$ cat src/rtl/button_debounce_if.sv
// Button bus: raw inputs in, debounced level and event strobes out.
// master drives the raw buttons; slave is the debouncer.
interface button_debounce_if #(
   parameter int unsigned NUM_BTNS = 2
);
   logic [NUM_BTNS-1:0] btn_raw;
   logic [NUM_BTNS-1:0] btn_level;
   logic [NUM_BTNS-1:0] btn_press;
   logic [NUM_BTNS-1:0] btn_release;
   logic [NUM_BTNS-1:0] btn_long;

   modport master (
      output btn_raw,
      input  btn_level, btn_press, btn_release, btn_long
   );

   modport slave (
      input  btn_raw,
      output btn_level, btn_press, btn_release, btn_long
   );
endinterface

$ cat src/rtl/button_debounce.sv
// Multi-channel push-button debouncer: 2-FF sync + counter-qualified FSM per channel.
// Optional long-press strobe enabled by defining BUTTON_DEBOUNCE_LONG_PRESS_EN.
module button_debounce #(
   parameter int unsigned NUM_BTNS          = 2,
   parameter int unsigned DEBOUNCE_CYCLES   = 500000,
   parameter int unsigned LONG_PRESS_CYCLES = 50000000
) (
   input  logic               clk,
   input  logic               reset_n,
   button_debounce_if.slave   btn_if
);

   if (NUM_BTNS < 1 || DEBOUNCE_CYCLES < 1 || LONG_PRESS_CYCLES < 1) begin : g_bad_cfg
      $error("button_debounce: NUM_BTNS, DEBOUNCE_CYCLES and LONG_PRESS_CYCLES must be >= 1");
   end

   localparam int unsigned CW = $clog2(DEBOUNCE_CYCLES + 1);
   localparam logic [CW-1:0] CNT_MAX = CW'(DEBOUNCE_CYCLES);
   localparam logic [CW-1:0] CNT_ONE = CW'(1);

   typedef enum logic [1:0] {
      STABLE_LOW,
      CHECK_HIGH,
      STABLE_HIGH,
      CHECK_LOW
   } state_t;

   logic [NUM_BTNS-1:0] r_sync1;
   logic [NUM_BTNS-1:0] r_sync2;
   state_t              r_state [NUM_BTNS];
   logic [CW-1:0]       r_cnt   [NUM_BTNS];
   logic [NUM_BTNS-1:0] r_level;
   logic [NUM_BTNS-1:0] r_press;
   logic [NUM_BTNS-1:0] r_release;

   always_ff @(posedge clk or negedge reset_n) begin
      if (!reset_n) begin
         r_sync1 <= '0;
         r_sync2 <= '0;
      end else begin
         r_sync1 <= btn_if.btn_raw;
         r_sync2 <= r_sync1;
      end
   end

   // Strobes default low every cycle; only a STABLE_* entry raises one.
   always_ff @(posedge clk or negedge reset_n) begin
      if (!reset_n) begin
         for (int unsigned i = 0; i < NUM_BTNS; i++) begin
            r_state[i] <= STABLE_LOW;
            r_cnt[i]   <= '0;
         end
         r_level   <= '0;
         r_press   <= '0;
         r_release <= '0;
      end else begin
         for (int unsigned i = 0; i < NUM_BTNS; i++) begin
            r_press[i]   <= 1'b0;
            r_release[i] <= 1'b0;
            case (r_state[i])
               STABLE_LOW: begin
                  if (r_sync2[i]) begin
                     r_state[i] <= CHECK_HIGH;
                     r_cnt[i]   <= CNT_ONE;
                  end else begin
                     r_cnt[i]   <= '0;
                  end
               end
               CHECK_HIGH: begin
                  if (!r_sync2[i]) begin
                     r_state[i] <= STABLE_LOW;
                     r_cnt[i]   <= '0;
                  end else if (r_cnt[i] == CNT_MAX) begin
                     r_state[i] <= STABLE_HIGH;
                     r_cnt[i]   <= '0;
                     r_level[i] <= 1'b1;
                     r_press[i] <= 1'b1;
                  end else begin
                     r_cnt[i]   <= r_cnt[i] + CNT_ONE;
                  end
               end
               STABLE_HIGH: begin
                  if (!r_sync2[i]) begin
                     r_state[i] <= CHECK_LOW;
                     r_cnt[i]   <= CNT_ONE;
                  end else begin
                     r_cnt[i]   <= '0;
                  end
               end
               CHECK_LOW: begin
                  if (r_sync2[i]) begin
                     r_state[i] <= STABLE_HIGH;
                     r_cnt[i]   <= '0;
                  end else if (r_cnt[i] == CNT_MAX) begin
                     r_state[i]   <= STABLE_LOW;
                     r_cnt[i]     <= '0;
                     r_level[i]   <= 1'b0;
                     r_release[i] <= 1'b1;
                  end else begin
                     r_cnt[i]     <= r_cnt[i] + CNT_ONE;
                  end
               end
               default: begin
                  r_state[i] <= STABLE_LOW;
                  r_cnt[i]   <= '0;
               end
            endcase
         end
      end
   end

   assign btn_if.btn_level   = r_level;
   assign btn_if.btn_press   = r_press;
   assign btn_if.btn_release = r_release;

`ifdef BUTTON_DEBOUNCE_LONG_PRESS_EN
   localparam int unsigned LW = $clog2(LONG_PRESS_CYCLES + 1);
   localparam logic [LW-1:0] HOLD_MAX  = LW'(LONG_PRESS_CYCLES);
   localparam logic [LW-1:0] HOLD_LAST = LW'(LONG_PRESS_CYCLES - 1);
   localparam logic [LW-1:0] HOLD_ONE  = LW'(1);

   logic [LW-1:0]       r_hold [NUM_BTNS];
   logic [NUM_BTNS-1:0] r_long;

   // Pulse is registered off the pre-increment count so it lands exactly
   // LONG_PRESS_CYCLES cycles after btn_press; saturation keeps it single.
   always_ff @(posedge clk or negedge reset_n) begin
      if (!reset_n) begin
         for (int unsigned i = 0; i < NUM_BTNS; i++) begin
            r_hold[i] <= '0;
         end
         r_long <= '0;
      end else begin
         for (int unsigned i = 0; i < NUM_BTNS; i++) begin
            if (!r_level[i]) begin
               r_hold[i] <= '0;
               r_long[i] <= 1'b0;
            end else if (r_hold[i] != HOLD_MAX) begin
               r_hold[i] <= r_hold[i] + HOLD_ONE;
               r_long[i] <= (r_hold[i] == HOLD_LAST);
            end else begin
               r_long[i] <= 1'b0;
            end
         end
      end
   end

   assign btn_if.btn_long = r_long;
`else
   assign btn_if.btn_long = '0;
`endif

endmodule

$ cat src/flat_wrapper.sv
// flat-port wrapper written by rule: the top's interface ports become plain ports
module button_debounce_flat 
#(
   parameter int unsigned NUM_BTNS          = 2,
   parameter int unsigned DEBOUNCE_CYCLES   = 500000,
   parameter int unsigned LONG_PRESS_CYCLES = 50000000
)
  (clk, reset_n, btn_if_btn_raw, btn_if_btn_level, btn_if_btn_press, btn_if_btn_release, btn_if_btn_long);
  button_debounce_if #(.NUM_BTNS(NUM_BTNS)) btn_if_i ();
  input  logic clk;
  input  logic reset_n;
  input wire logic [$bits(btn_if_i.btn_raw)-1:0] btn_if_btn_raw;
  output wire logic [$bits(btn_if_i.btn_level)-1:0] btn_if_btn_level;
  output wire logic [$bits(btn_if_i.btn_press)-1:0] btn_if_btn_press;
  output wire logic [$bits(btn_if_i.btn_release)-1:0] btn_if_btn_release;
  output wire logic [$bits(btn_if_i.btn_long)-1:0] btn_if_btn_long;
  assign btn_if_i.btn_raw = btn_if_btn_raw;
  assign btn_if_btn_level = btn_if_i.btn_level;
  assign btn_if_btn_press = btn_if_i.btn_press;
  assign btn_if_btn_release = btn_if_i.btn_release;
  assign btn_if_btn_long = btn_if_i.btn_long;
  button_debounce #(.NUM_BTNS(NUM_BTNS), .DEBOUNCE_CYCLES(DEBOUNCE_CYCLES), .LONG_PRESS_CYCLES(LONG_PRESS_CYCLES)) u_core (.clk(clk), .reset_n(reset_n), .btn_if(btn_if_i));
endmodule
$ cat config.mk
export PLATFORM = ihp-sg13g2
export DESIGN_NAME = button_debounce_flat
export DESIGN_NICKNAME = d
export VERILOG_FILES = /design/src/rtl/button_debounce_if.sv /design/src/rtl/button_debounce.sv /design/src/flat_wrapper.sv
export SDC_FILE = /design/constraint.sdc
export NUM_CORES = 1
export LEC_CHECK = 0
export ABC_AREA = 1
export CORE_ASPECT_RATIO = 1.25
export CORE_UTILIZATION = 45
export DETAILED_ROUTE_END_ITERATION = 10
export DONT_BUFFER_PORTS = 1
export PLACE_DENSITY = 0.74
export SLEW_MARGIN = 10
export SYNTH_ARGS = -nofsm -noshare
export SYNTH_HDL_FRONTEND = slang
export SYNTH_SLANG_ARGS = --single-unit
export TNS_END_PERCENT = 50
$ cat constraint.sdc
create_clock -name clk -period 4.4 [get_ports clk]
set_input_delay 0.44 -clock clk [delete_from_list [all_inputs] [get_ports clk]]
set_output_delay 0.44 -clock clk [all_outputs]
set_load 0.03 [all_outputs]
**Word-level counts from Yosys, hierarchy flattened**

Index checks and enable logic that the tools add are counted.

- Logic and storage cells: 90
- Output and inout port bits: 8
- Input bits: 4
- Bits in registers: 52

- Add/sub/neg operators: 2
- Equality and inequality tests: 24
- Muxes and demuxes: 46
- Reduce and logical (&&, ||, !) cells: 8

Operators by type and width:

| operator | number |
|---|---|
| 19-bit one-hot mux with 4 select lines | 2 |
| 19-bit two-way mux | 6 |
| 19-bit by 1-bit adder with 19-bit output (second input constant) | 2 |
| 19-bit equality test (second input constant) | 2 |
| 2-bit two-way mux | 12 |
| 1-bit two-way mux | 22 |
| 2-bit by 1-bit != test with 1-bit output (second input constant) | 8 |
| 2-bit one-hot mux with 4 select lines | 2 |
| 5-bit AND reduction | 2 |
| 2-bit equality test (second input constant) | 4 |
| 2-bit != test (second input constant) | 4 |
| 4-bit AND reduction | 2 |
| 3-bit by 1-bit != test with 1-bit output (second input constant) | 2 |
| 3-bit != test (second input constant) | 2 |
| 2-bit by 1-bit equality test with 1-bit output (second input constant) | 2 |
| 2-bit logical NOT | 2 |
| 1-bit one-hot mux with 2 select lines | 2 |
| 2-bit nonzero test | 2 |

**Longest topological paths before layout**

Gate-level depths: netlist of run 1.

- Word-level depth: 4
- Gate-level depth with buffers: 10
- Gate-level depth less buffers: 10

**Worst setup path before layout of run 1**

OpenSTA, ideal clock, no wires.

- Path kind: register -> register
- Start: reg u_core.r_cnt[0] (netlist name)
- End: reg u_core.r_cnt[17] (netlist name)
- Library setup time: 118 ps
- Required time: 4282 ps
- Path buffers: 0
- Clock period less this slack: 1427 ps
- Data arrival time: 1309 ps
- Slack: 2973 ps
- Cell stages (with the launch flop): 11
- Path through: dfrbpq_1 nand3_1 nor3_2 nand4_1 nor3_2 nand4_1 nor3_2 nand2_2 nor2b_2 nor2_1 nor2_2

- Cells in the longest elaborated chain, start to end: 4
- Elaborated cells between the ends (all ways): 6
- Classes of those cells: 1 x add/sub; 1 x eq/ne; 4 x mux

Ends and longest elaborated chain:

| what | line | source |
|---|---|---|
| start, declared | button_debounce.sv:31 | `logic [CW-1:0] r_cnt [NUM_BTNS];` |
| start signal, assigned by index | button_debounce.sv:79 | `r_cnt[i] <= r_cnt[i] + CNT_ONE;` |
| start signal, assigned by index | button_debounce.sv:100 | `r_cnt[i] <= r_cnt[i] + CNT_ONE;` |
| 19-bit by 1-bit adder with 19-bit output / 19-bit equality test (equally long branches) | - |  |
| 19-bit two-way mux (*) | button_debounce.sv:73, button_debounce.sv:94 |  |
| 19-bit two-way mux, on equally long branches | button_debounce.sv:91, button_debounce.sv:70 |  |
| 19-bit one-hot mux with 4 select lines (*) | button_debounce.sv:60 | `case (r_state[i])` |

Mark *: on every way between the ends. The rest lies on a longest branch, timed or not.
A chain may end at the register's enable or synchronous reset.

**Final worst setup path of run 1**

- Start: reg u_core.r_cnt[19] (netlist name)
- End: reg u_core.r_cnt[35] (netlist name)

Same word-level chain as after synthesis.

==> flow_metrics.py, run 1 <==
metrics = {
    "floorplan": {
        "dieArea_um2": 17300,
        "coreArea_um2": 9090,
        "num_io_pins": 12,
        "initial_core_util_pct": 46.0,
        "taps": 0,
        "die_y_um": 143,
        "die_w_um": 121,
        "num_rows": 28,
    },
    "yosys": {
        "synth_area_um2": 4190,
        "yosys_warnings": 1,
        "synth_area_leaders": "dfrbpq_1 61%, nor2_1 8.5%, nor3_1 6.9%",
        "synth.distinct_cells": 22,
        "syn_inst": 252,
        "synth.avg_cell_area_um2": 16.6,
        "yosysSeqAreaShare_pct": 60.8,
        "synth_most_common_cell": "dfrbpq_1",
        "synth_commonest_cells": "52 x dfrbpq_1, 49 x nor2_1, 39 x inv_1, 32 x nor3_1, 26 x nand2_1",
        "synth_top_area_share_pct": 60.8,
        "yosys_most_used_dff": "dfrbpq_1",
        "yosys.area.top_type": "dfrbpq_1",
        "ys_ff_latch": 52,
    },
    "cts": {
        "clk_pin_slew_worst_paths_ns": 0.05,
        "cts_hold_buf": 0,
        "cts_buffers": 9,
        "htreeDepth": 3,
        "clock_latency_ns": 0.23,
        "post_cts_resized": 0,
        "ctsRootBufferMaster": "buf_4",
        "cts_buffer_depth": 2,
        "cts_tree": "built",
        "cts_setup_buffers": 0,
        "cts_sinks": 52,
    },
    "finish": {
        "final_util_pct": 47.6,
        "nets": 266,
        "nFillCells": 524,
        "area_growth_pct": 3.47,
        "final_area_um2": 4330,
        "drive_gt1_share_pct": 8.71,
        "stdcell_count": 264,
        "num_antenna_cells": 0,
    },
    "sta": {
        "fmax_ghz": 0.587,
        "finalHoldViolations": 0,
        "fin_crit_sh_pct": 38.7,
        "rsz0062_at_grt": "false",
        "drv_fanout": 0,
        "finalCriticalPeriod_ns": 1.70,
        "fin_ws_ns": 2.70,
        "slew_viol_final": 0,
        "clock_skew_ns": 0.00534,
        "slew_headroom_pct": 87.8,
        "worst_slew_pin_slew_ns": 0.307,
        "setup_violations": 0,
        "hold_slack_ns": 0.196,
        "final.setup.tns_ns": 0,
    },
    "setup_path": {
        "cpLargestDelayFamily": "simple AND/OR/NAND/NOR gates",
        "slowest_delay_ns": 0.22,
        "worstPathArrival_ns": 1.81,
        "cp.required_ns": 4.51,
        "end_kind": "flip-flop",
        "crit_fanout": 5,
        "cp_cell_sequence": "nand3_1 > nor3_2 > nand4_1 > nor3_2 > nand4_1 > nor3_2 > nand2_2 > inv_1 > nor2_1 > nor3_2",
        "path_class": "flip-flop to flip-flop",
        "crit_path_frequent_cell": "nor3_2",
        "r2r_setup_slack_ns": 2.70,
        "critical_path_buf_inv_count": 1,
        "cp_slowest_cell": "dfrbpq_1",
        "start_kind": "flip-flop",
    },
    "route": {
        "vias": 1600,
        "wl_um": 5260,
        "wl_per_cell_um": 19.9,
        "drtIter0Drc": 62,
        "drt-vias-per-instance": 6.06,
        "drcViolationCount": 0,
        "antenna_left": 0,
        "drtPass1Iterations": 4,
    },
    "placed_design": {
        "gp_congestion": 0.446,
        "io_buffer_count": 0,
        "place_ws_ns": 2.71,
        "place_area_um2": 4180,
        "dp_hpwl_um": 3770,
        "place_inst": 251,
    },
    "status": {
        "status": "finished, final reports clean",
    },
    "grt": {
        "grt_max_degree": 53,
        "grt_pass1_vias": 1602,
        "grt-ovfl-total": 0,
        "grt_usage_pct": 4.72,
        "antenna_found_initial": 0,
        "grt_pass1_wl_um": 9090,
    },
    "job": {
        "drv_cap": 0,
    },
    "pwr": {
        "ir_drop_mv": 1.10,
        "power_leakage_nw": 313,
        "power_mw": 0.839,
        "powerDensity_nw_per_um2": 194,
    },
    "worst_hold_path": {
        "holdCritPathClass": "flip-flop to flip-flop",
    },
}
[cells by family (layout without fill, tap and decap cells)]
kind of cell | Yosys count | in the layout | synth area share [%]
compound gates | 5 | 5 | 1.21
xor+xnor | 2 | 2 | 0.693
buf+inv | 43 | 54 | 5.76
flops | 52 | 52 | 60.8
other cells | 1 | 2 | 0.173
simple gates | 149 | 149 | 31.3
[cell usage in the layout (no fill, tap or decap)]
| cell | count |
|---|---|
| nand3_1 | 7 |
| nand4_1 | 6 |
| a21o_1 | 1 |
| nor2b_1 | 4 |
| xnor2_1 | 2 |
| buf_1 | 2 |
| inv_1 | 43 |
| tielo | 2 |
| o21ai_1 | 1 |
| nand2b_1 | 3 |
| a22oi_1 | 1 |
| nor3_2 | 8 |
| nor2_1 | 49 |
| buf_4 | 9 |
| nor2b_2 | 2 |
| nand2_2 | 2 |
| nor4_1 | 7 |
| nor2_2 | 2 |
| dfrbpq_1 | 52 |
| a21oi_1 | 2 |
| nor3_1 | 32 |
| and2_1 | 1 |
| nand2_1 | 26 |
[sequential cells by signal, summed over array words and instances, names as in the netlist]
signal                     cells
u_core.btn_if.btn_level        2
u_core.btn_if.btn_press        2
u_core.btn_if.btn_release      2
u_core.r_cnt                  38
u_core.r_state                 4
u_core.r_sync1                 2
u_core.r_sync2                 2
[power breakdown]
group	total, mW	switching, mW	internal, mW
logic	0.0136	0.00996	0.00360
clock network	0.179	0.101	0.0782
registers	0.647	0.00358	0.643
[worst reg2reg max path, delay by kind of cell, from the launching register on]
kind / cells / stage delay [ns]
AND/OR/NAND/NOR: 9 / 1.30
flip-flops: 1 / 0.22
buffers and inverters: 1 / 0.06
[final timing paths]
kind                                        start                end  cells after the start
worst max-delay path             u_core.r_cnt[19]   u_core.r_cnt[35]                     10
worst min-delay path            u_core.r_sync1[1]  u_core.r_sync2[1]                      0
worst max register to register   u_core.r_cnt[19]   u_core.r_cnt[35]                     10
worst min register to register  u_core.r_sync1[1]  u_core.r_sync2[1]                      0
max in group asynchronous                 reset_n   u_core.r_cnt[27]                      0
min in group asynchronous                 reset_n   u_core.r_cnt[17]                      0
[metal layers]
metal   GRT usage [%]  routed length, um
Metal5              0                  0
Metal4              0                122
Metal3           6.96               2140
Metal2           12.5               3010
[cell type report]
| cell class | count | area [um2] | share of cell area (%) |
|---|---|---|---|
| clock inverters | 4 | 21.8 | 0.503 |
| tie cells | 2 | 14.5 | 0.335 |
| inverters | 39 | 212 | 4.90 |
| flip-flops and latches | 52 | 2550 | 58.8 |
| multi-input cells | 156 | 1390 | 32.1 |
| repair buffers | 2 | 14.5 | 0.335 |
| clock buffers | 9 | 131 | 3.02 |
(Power assumes the default switching activity.)
==> run 2, diff against run 1 <==
Clock period 4.4 ns to 1.7 ns, I/O delays scaled along.
==> run 2 against run 1 <==
Net effect: via count is 5.4% higher; die area stayed put; clock power grew to 2.5 times the previous value; largest power group unchanged; clock skew is 0.0013 ns lower; total power grew to 2.6 times the previous value.
==> flow_metrics.py, run 2 (same netlist as run 1, synthesis figures left out) <==
metrics = {
    "route": {
        "antenna_left": 0,
        "drtPass1Iterations": 4,
        "wl_per_cell_um": 19.5,
        "vias": 1686,
        "drt-vias-per-instance": 5.85,
        "drtIter0Drc": 106,
        "wl_um": 5630,
        "drcViolationCount": 0,
    },
    "grt": {
        "grt_pass1_wl_um": 8930,
        "grt_max_degree": 53,
        "grt-ovfl-total": 0,
        "grt_busiest_layer": "Metal2",
        "grt_pass1_vias": 1563,
        "grt_util_metal2_pct": 13.1,
        "antenna_found_initial": 0,
        "grtUsagemetal3_pct": 6.41,
        "use_metal4_pct": 0,
        "grt_usage_pct": 4.69,
    },
    "setup_path": {
        "start_kind": "flip-flop",
        "cpLargestDelayFamily": "simple AND/OR/NAND/NOR gates",
        "cp_slowest_cell": "nand4_1",
        "crit_fanout": 5,
        "worstPathArrival_ns": 1.75,
        "critical_path_buf_inv_count": 1,
        "end_kind": "flip-flop",
        "path_class": "flip-flop to flip-flop",
        "crit_path_frequent_cell": "nor3_2",
        "slowest_delay_ns": 0.22,
        "cp.required_ns": 1.81,
        "cp_cell_sequence": "nand3_1 > nor3_2 > nand4_1 > nor3_2 > nand4_1 > nor3_2 > nand2_2 > inv_1 > nor2_1 > nor3_2",
    },
    "placed_design": {
        "dp_hpwl_um": 3730,
        "place_inst": 254,
        "io_buffer_count": 0,
        "gp_congestion": 0.446,
    },
    "cts": {
        "htreeDepth": 3,
        "cts_buffer_depth": 2,
        "ctsRootBufferMaster": "buf_4",
        "cts_sinks": 52,
        "clk_pin_slew_worst_paths_ns": 0.05,
        "clock_latency_ns": 0.23,
        "cts_tree": "built",
        "cts_buffers": 9,
    },
    "floorplan": {
        "coreArea_um2": 9090,
        "dieArea_um2": 17300,
        "initial_core_util_pct": 46.0,
        "num_rows": 28,
        "die_y_um": 143,
        "die_w_um": 121,
        "taps": 0,
        "num_io_pins": 12,
    },
    "job": {
        "drv_cap": 0,
    },
    "finish": {
        "largest_reg_flops": 38,
        "regMostFlops": "u_core.r_cnt",
        "stdcell_count": 288,
        "drive_gt1_share_pct": 9.38,
        "nets": 290,
        "nFillCells": 513,
        "layout_common_cells": "49 x dfrbpq_1, 48 x nor2_1, 43 x inv_1",
        "top_regs": "u_core.r_cnt: 38 flops, u_core.r_state: 4 flops",
        "area_growth_pct": 8.28,
        "num_antenna_cells": 0,
        "mostFrequentLayoutCell": "dfrbpq_1",
        "register_area_um2": 2550,
        "multi_input_area_um2": 1400,
    },
    "pwr": {
        "ir_drop_mv": 2.30,
        "powerDensity_nw_per_um2": 478,
        "power_leakage_nw": 303,
        "power_mw": 2.17,
    },
    "sta": {
        "finalCriticalPeriod_ns": 1.64,
        "clock_skew_ns": 0.00404,
        "slew_viol_final": 0,
        "hold_slack_ns": 0.0324,
        "fin_crit_sh_pct": 96.4,
        "fmax_ghz": 0.610,
        "drv_fanout": 0,
        "worst_slew_pin_slew_ns": 0.335,
        "finalHoldViolations": 0,
        "slew_headroom_pct": 86.7,
        "final.setup.tns_ns": 0,
        "setup_violations": 0,
    },
    "worst_hold_path": {
        "holdCritPathClass": "primary input to async pin",
    },
    "status": {
        "status": "finished, final reports clean",
    },
}
[run 2: cell types whose count changed in the layout (fill, tap and decap cells not counted)]
cell / delta
buf_1: +22
dfrbpq_1: -3
dfrbpq_2: +3
dlygate4sd3_1: +2
nor2_1: -1
nor2_2: +1
[run 2: per-stage QoR]
step | instance area (um2) | util, % | worst slack (ns)
2_1_floorplan | 4190 | - | 0.273
3_3_place_gp | 4200 | 46.2 | 0.147
3_5_place_dp | 4200 | 46.2 | 0.0542
4_1_cts | 4390 | 48.2 | 0.0257
5_1_grt | 4530 | 49.9 | -0.0400
6_report | 4530 | 49.9 | 0.0619
[run 2: cell type report]
| type | instances | share of cell area (%) |
|---|---|---|
| flip-flops and latches | 52 | 56.3 |
| tie cells | 2 | 0.320 |
| repair buffers | 26 | 4.56 |
| clock buffers | 9 | 2.88 |
| inverters | 39 | 4.68 |
| multi-input cells | 156 | 30.8 |
| clock inverters | 4 | 0.480 |
[run 2: worst register-to-register path: cells and delay by family, from the launching register on]
kind | cells | stage delay (ns)
buffers and inverters | 1 | 0.06
flip-flops | 1 | 0.19
AND/OR/NAND/NOR | 9 | 1.27
[run 2: final timing paths]
kind | startpoint | end | slack (ns) | depth (start not counted)
max in group asynchronous | reset_n | u_core.r_cnt[3] | 1.63 | 0
min reg2reg | u_core.r_sync1[1] | u_core.r_sync2[1] | 0.20 | 0
max | u_core.r_cnt[19] | u_core.r_cnt[35] | 0.06 | 10
min in group clk | u_core.r_sync1[1] | u_core.r_sync2[1] | 0.20 | 0
min | reset_n | u_core.r_cnt[15] | 0.03 | 0
max reg2reg | u_core.r_cnt[19] | u_core.r_cnt[35] | 0.06 | 10
[run 2: where the power goes]
group	total [mW]	switching, mW	internal (mW)
Sequential	1.67	0.00833	1.67
Clock	0.452	0.249	0.202
Combinational	0.0417	0.0278	0.0139
Total	2.17	0.286	1.88
[run 2: metal layers]
layer	wire (um)	share of wire [%]
Metal3	2150	38
Metal4	163	2.9
Metal5	0	0
Metal2	3310	59
[run 2: repair_timing]
| item | CTS | global route |
|---|---|---|
| hold buffers | 2 | 0 |
| endpoints found under the hold margin | 2 | 0 |
| setup endpoints to repair | 0 | 9 |
| gates resized for setup | 0 | 4 |
| setup buffers | 0 | 19 |
==> run 3, diff against run 2 <==
Settings changed: CORE_UTILIZATION 45 to 55, CTS_CLUSTER_DIAMETER set to 60, PLACE_DENSITY 0.74 to 0.85.
==> run 3 against run 2 <==
Net effect: maximum frequency down 0.87%; total power down 0.21%; routed wire length down 7.9%; sequential power about the same; global-route usage up 0.45 points; final area down 1.7%; clock power about the same; worst hold slack better by 0.0072 ns; combinational power down 10%; critical path type unchanged; largest cell class unchanged.
==> flow_metrics.py, run 3 (same netlist as run 1, synthesis figures left out) <==
metrics = {
    "placed_design": {
        "gp_congestion": 0.447,
        "place_area_um2": 4200,
        "place_inst": 254,
        "dp_hpwl_um": 3590,
        "io_buffer_count": 0,
    },
    "finish": {
        "regMostFlops": "u_core.r_cnt",
        "layout_common_cells": "49 x dfrbpq_1, 48 x nor2_1, 42 x inv_1",
        "nets": 279,
        "stdcell_count": 277,
        "mostFrequentLayoutCell": "dfrbpq_1",
        "largest_reg_flops": 38,
        "top_regs": "u_core.r_cnt: 38 flops, u_core.r_state: 4 flops",
        "area_growth_pct": 6.41,
        "drive_gt1_share_pct": 10.1,
        "num_antenna_cells": 0,
        "final_area_um2": 4460,
    },
    "sta": {
        "drv_fanout": 0,
        "finalCriticalPeriod_ns": 1.65,
        "worst_slew_pin_slew_ns": 0.328,
        "hold_slack_ns": 0.0396,
        "clock_skew_ns": 0.00266,
        "slew_headroom_pct": 86.9,
        "fin_crit_sh_pct": 97.2,
        "fmax_ghz": 0.605,
        "slew_viol_final": 0,
        "finalHoldViolations": 0,
        "setup_violations": 0,
        "rsz0062_at_grt": "true",
    },
    "route": {
        "antenna_left": 0,
        "vias": 1662,
        "drtIter0Drc": 119,
        "drtPass1Iterations": 4,
        "wl_metal3_um": 2040,
        "wl_per_cell_um": 18.7,
        "drt-vias-per-instance": 6.00,
        "drt-metal2-wl_um": 2920,
        "dr_wl_metal4_um": 221,
        "wl_um": 5180,
        "drcViolationCount": 0,
    },
    "pwr": {
        "power_leakage_nw": 203,
        "power_mw": 2.16,
        "ir_drop_mv": 3.21,
        "powerDensity_nw_per_um2": 486,
    },
    "setup_path": {
        "cp.required_ns": 1.81,
        "start_kind": "flip-flop",
        "path_class": "flip-flop to flip-flop",
        "crit_fanout": 5,
        "r2r_start": "u_core.r_cnt[21]",
        "r2r-end": "u_core.r_cnt[36]",
        "worstPathArrival_ns": 1.76,
        "end_kind": "flip-flop",
        "reg2reg_depth": 10,
        "r2r_setup_slack_ns": 0.05,
    },
    "floorplan": {
        "num_rows": 25,
        "die_w_um": 113,
        "initial_core_util_pct": 57.0,
        "coreArea_um2": 7350,
        "taps": 0,
        "num_io_pins": 12,
        "dieArea_um2": 15000,
        "die_y_um": 133,
    },
    "cts": {
        "htreeDepth": 3,
        "cts_buffers": 9,
        "cts_buffer_depth": 2,
        "ctsRootBufferMaster": "buf_4",
        "clock_latency_ns": 0.23,
        "cts_sinks": 52,
        "cts_tree": "built",
        "clk_pin_slew_worst_paths_ns": 0.05,
    },
    "grt": {
        "antenna_found_initial": 0,
        "grt_max_degree": 53,
        "grt-ovfl-total": 0,
        "grt_pass1_wl_um": 8670,
        "grt_usage_pct": 5.13,
        "grt_pass1_vias": 1576,
    },
    "status": {
        "status": "finished, final reports clean",
    },
    "job": {
        "drv_cap": 0,
    },
    "worst_hold_path": {
        "holdCritPathClass": "primary input to async pin",
    },
}
-- run 3: how the worst max path moves through the flow --
stage                                   to  slack, ns        startpoint
final                     u_core.r_cnt[36]       0.05  u_core.r_cnt[21]
after global routing      u_core.r_cnt[37]      -0.09  u_core.r_cnt[21]
after CTS                 u_core.r_cnt[37]       0.04  u_core.r_cnt[21]
after detailed placement  u_core.r_cnt[37]       0.06  u_core.r_cnt[21]
after global placement    u_core.r_cnt[35]       0.15  u_core.r_cnt[19]
after floorplan           u_core.r_cnt[17]       0.27   u_core.r_cnt[0]
-- run 3: routing by layer --
layer	vias up	track usage (%)	part of all wire, %
Metal1	893	-	-
Metal2	724	13.8	56
Metal3	45	7.43	39
Metal4	0	0	4.3
Metal5	-	0	0
-- run 3: layout make-up --
type,count,area (um2)
Fill cell,356,2890
Clock inverter,4,21.8
Clock buffer,9,131
Tie cell,2,14.5
Inverter,39,214
Sequential cell,52,2550
Timing Repair Buffer,15,127
Multi-Input combinational cell,156,1400
-- run 3: stage by stage --
step / setup TNS (ns) / setup WS (ns) / util (%)
floorplan: 0 / 0.273 / -
global placement: 0 / 0.151 / 57.2
detailed placement: 0 / 0.0558 / 57.2
CTS: 0 / 0.0360 / 59.7
global route: -0.272 / -0.0884 / 60.6
finish: 0 / 0.0475 / 60.6
-- run 3: what timing repair did --
item | CTS | global route
setup endpoints to repair | 0 | 4
hold buffers | 2 | 0
endpoints found under the hold margin | 2 | 0
setup buffers | 0 | 8
gates resized for setup | 0 | 5
-- run 3: critical path, stage by stage, from the launching register on --
cell,delay [ns]
dfrbpq_2,0.20
nand3_1,0.14
nor3_2,0.14
nand4_1,0.21
nor3_2,0.16
nand4_1,0.21
nor3_2,0.19
nand2_2,0.11
nor2b_2,0.09
nor2_2,0.05
nor2_2,0.04
-- run 3: where the power goes --
part	switching (mW)	internal, mW
sequential	0.00923	1.67
combinational	0.0256	0.0119
clock	0.248	0.202
total	0.283	1.88
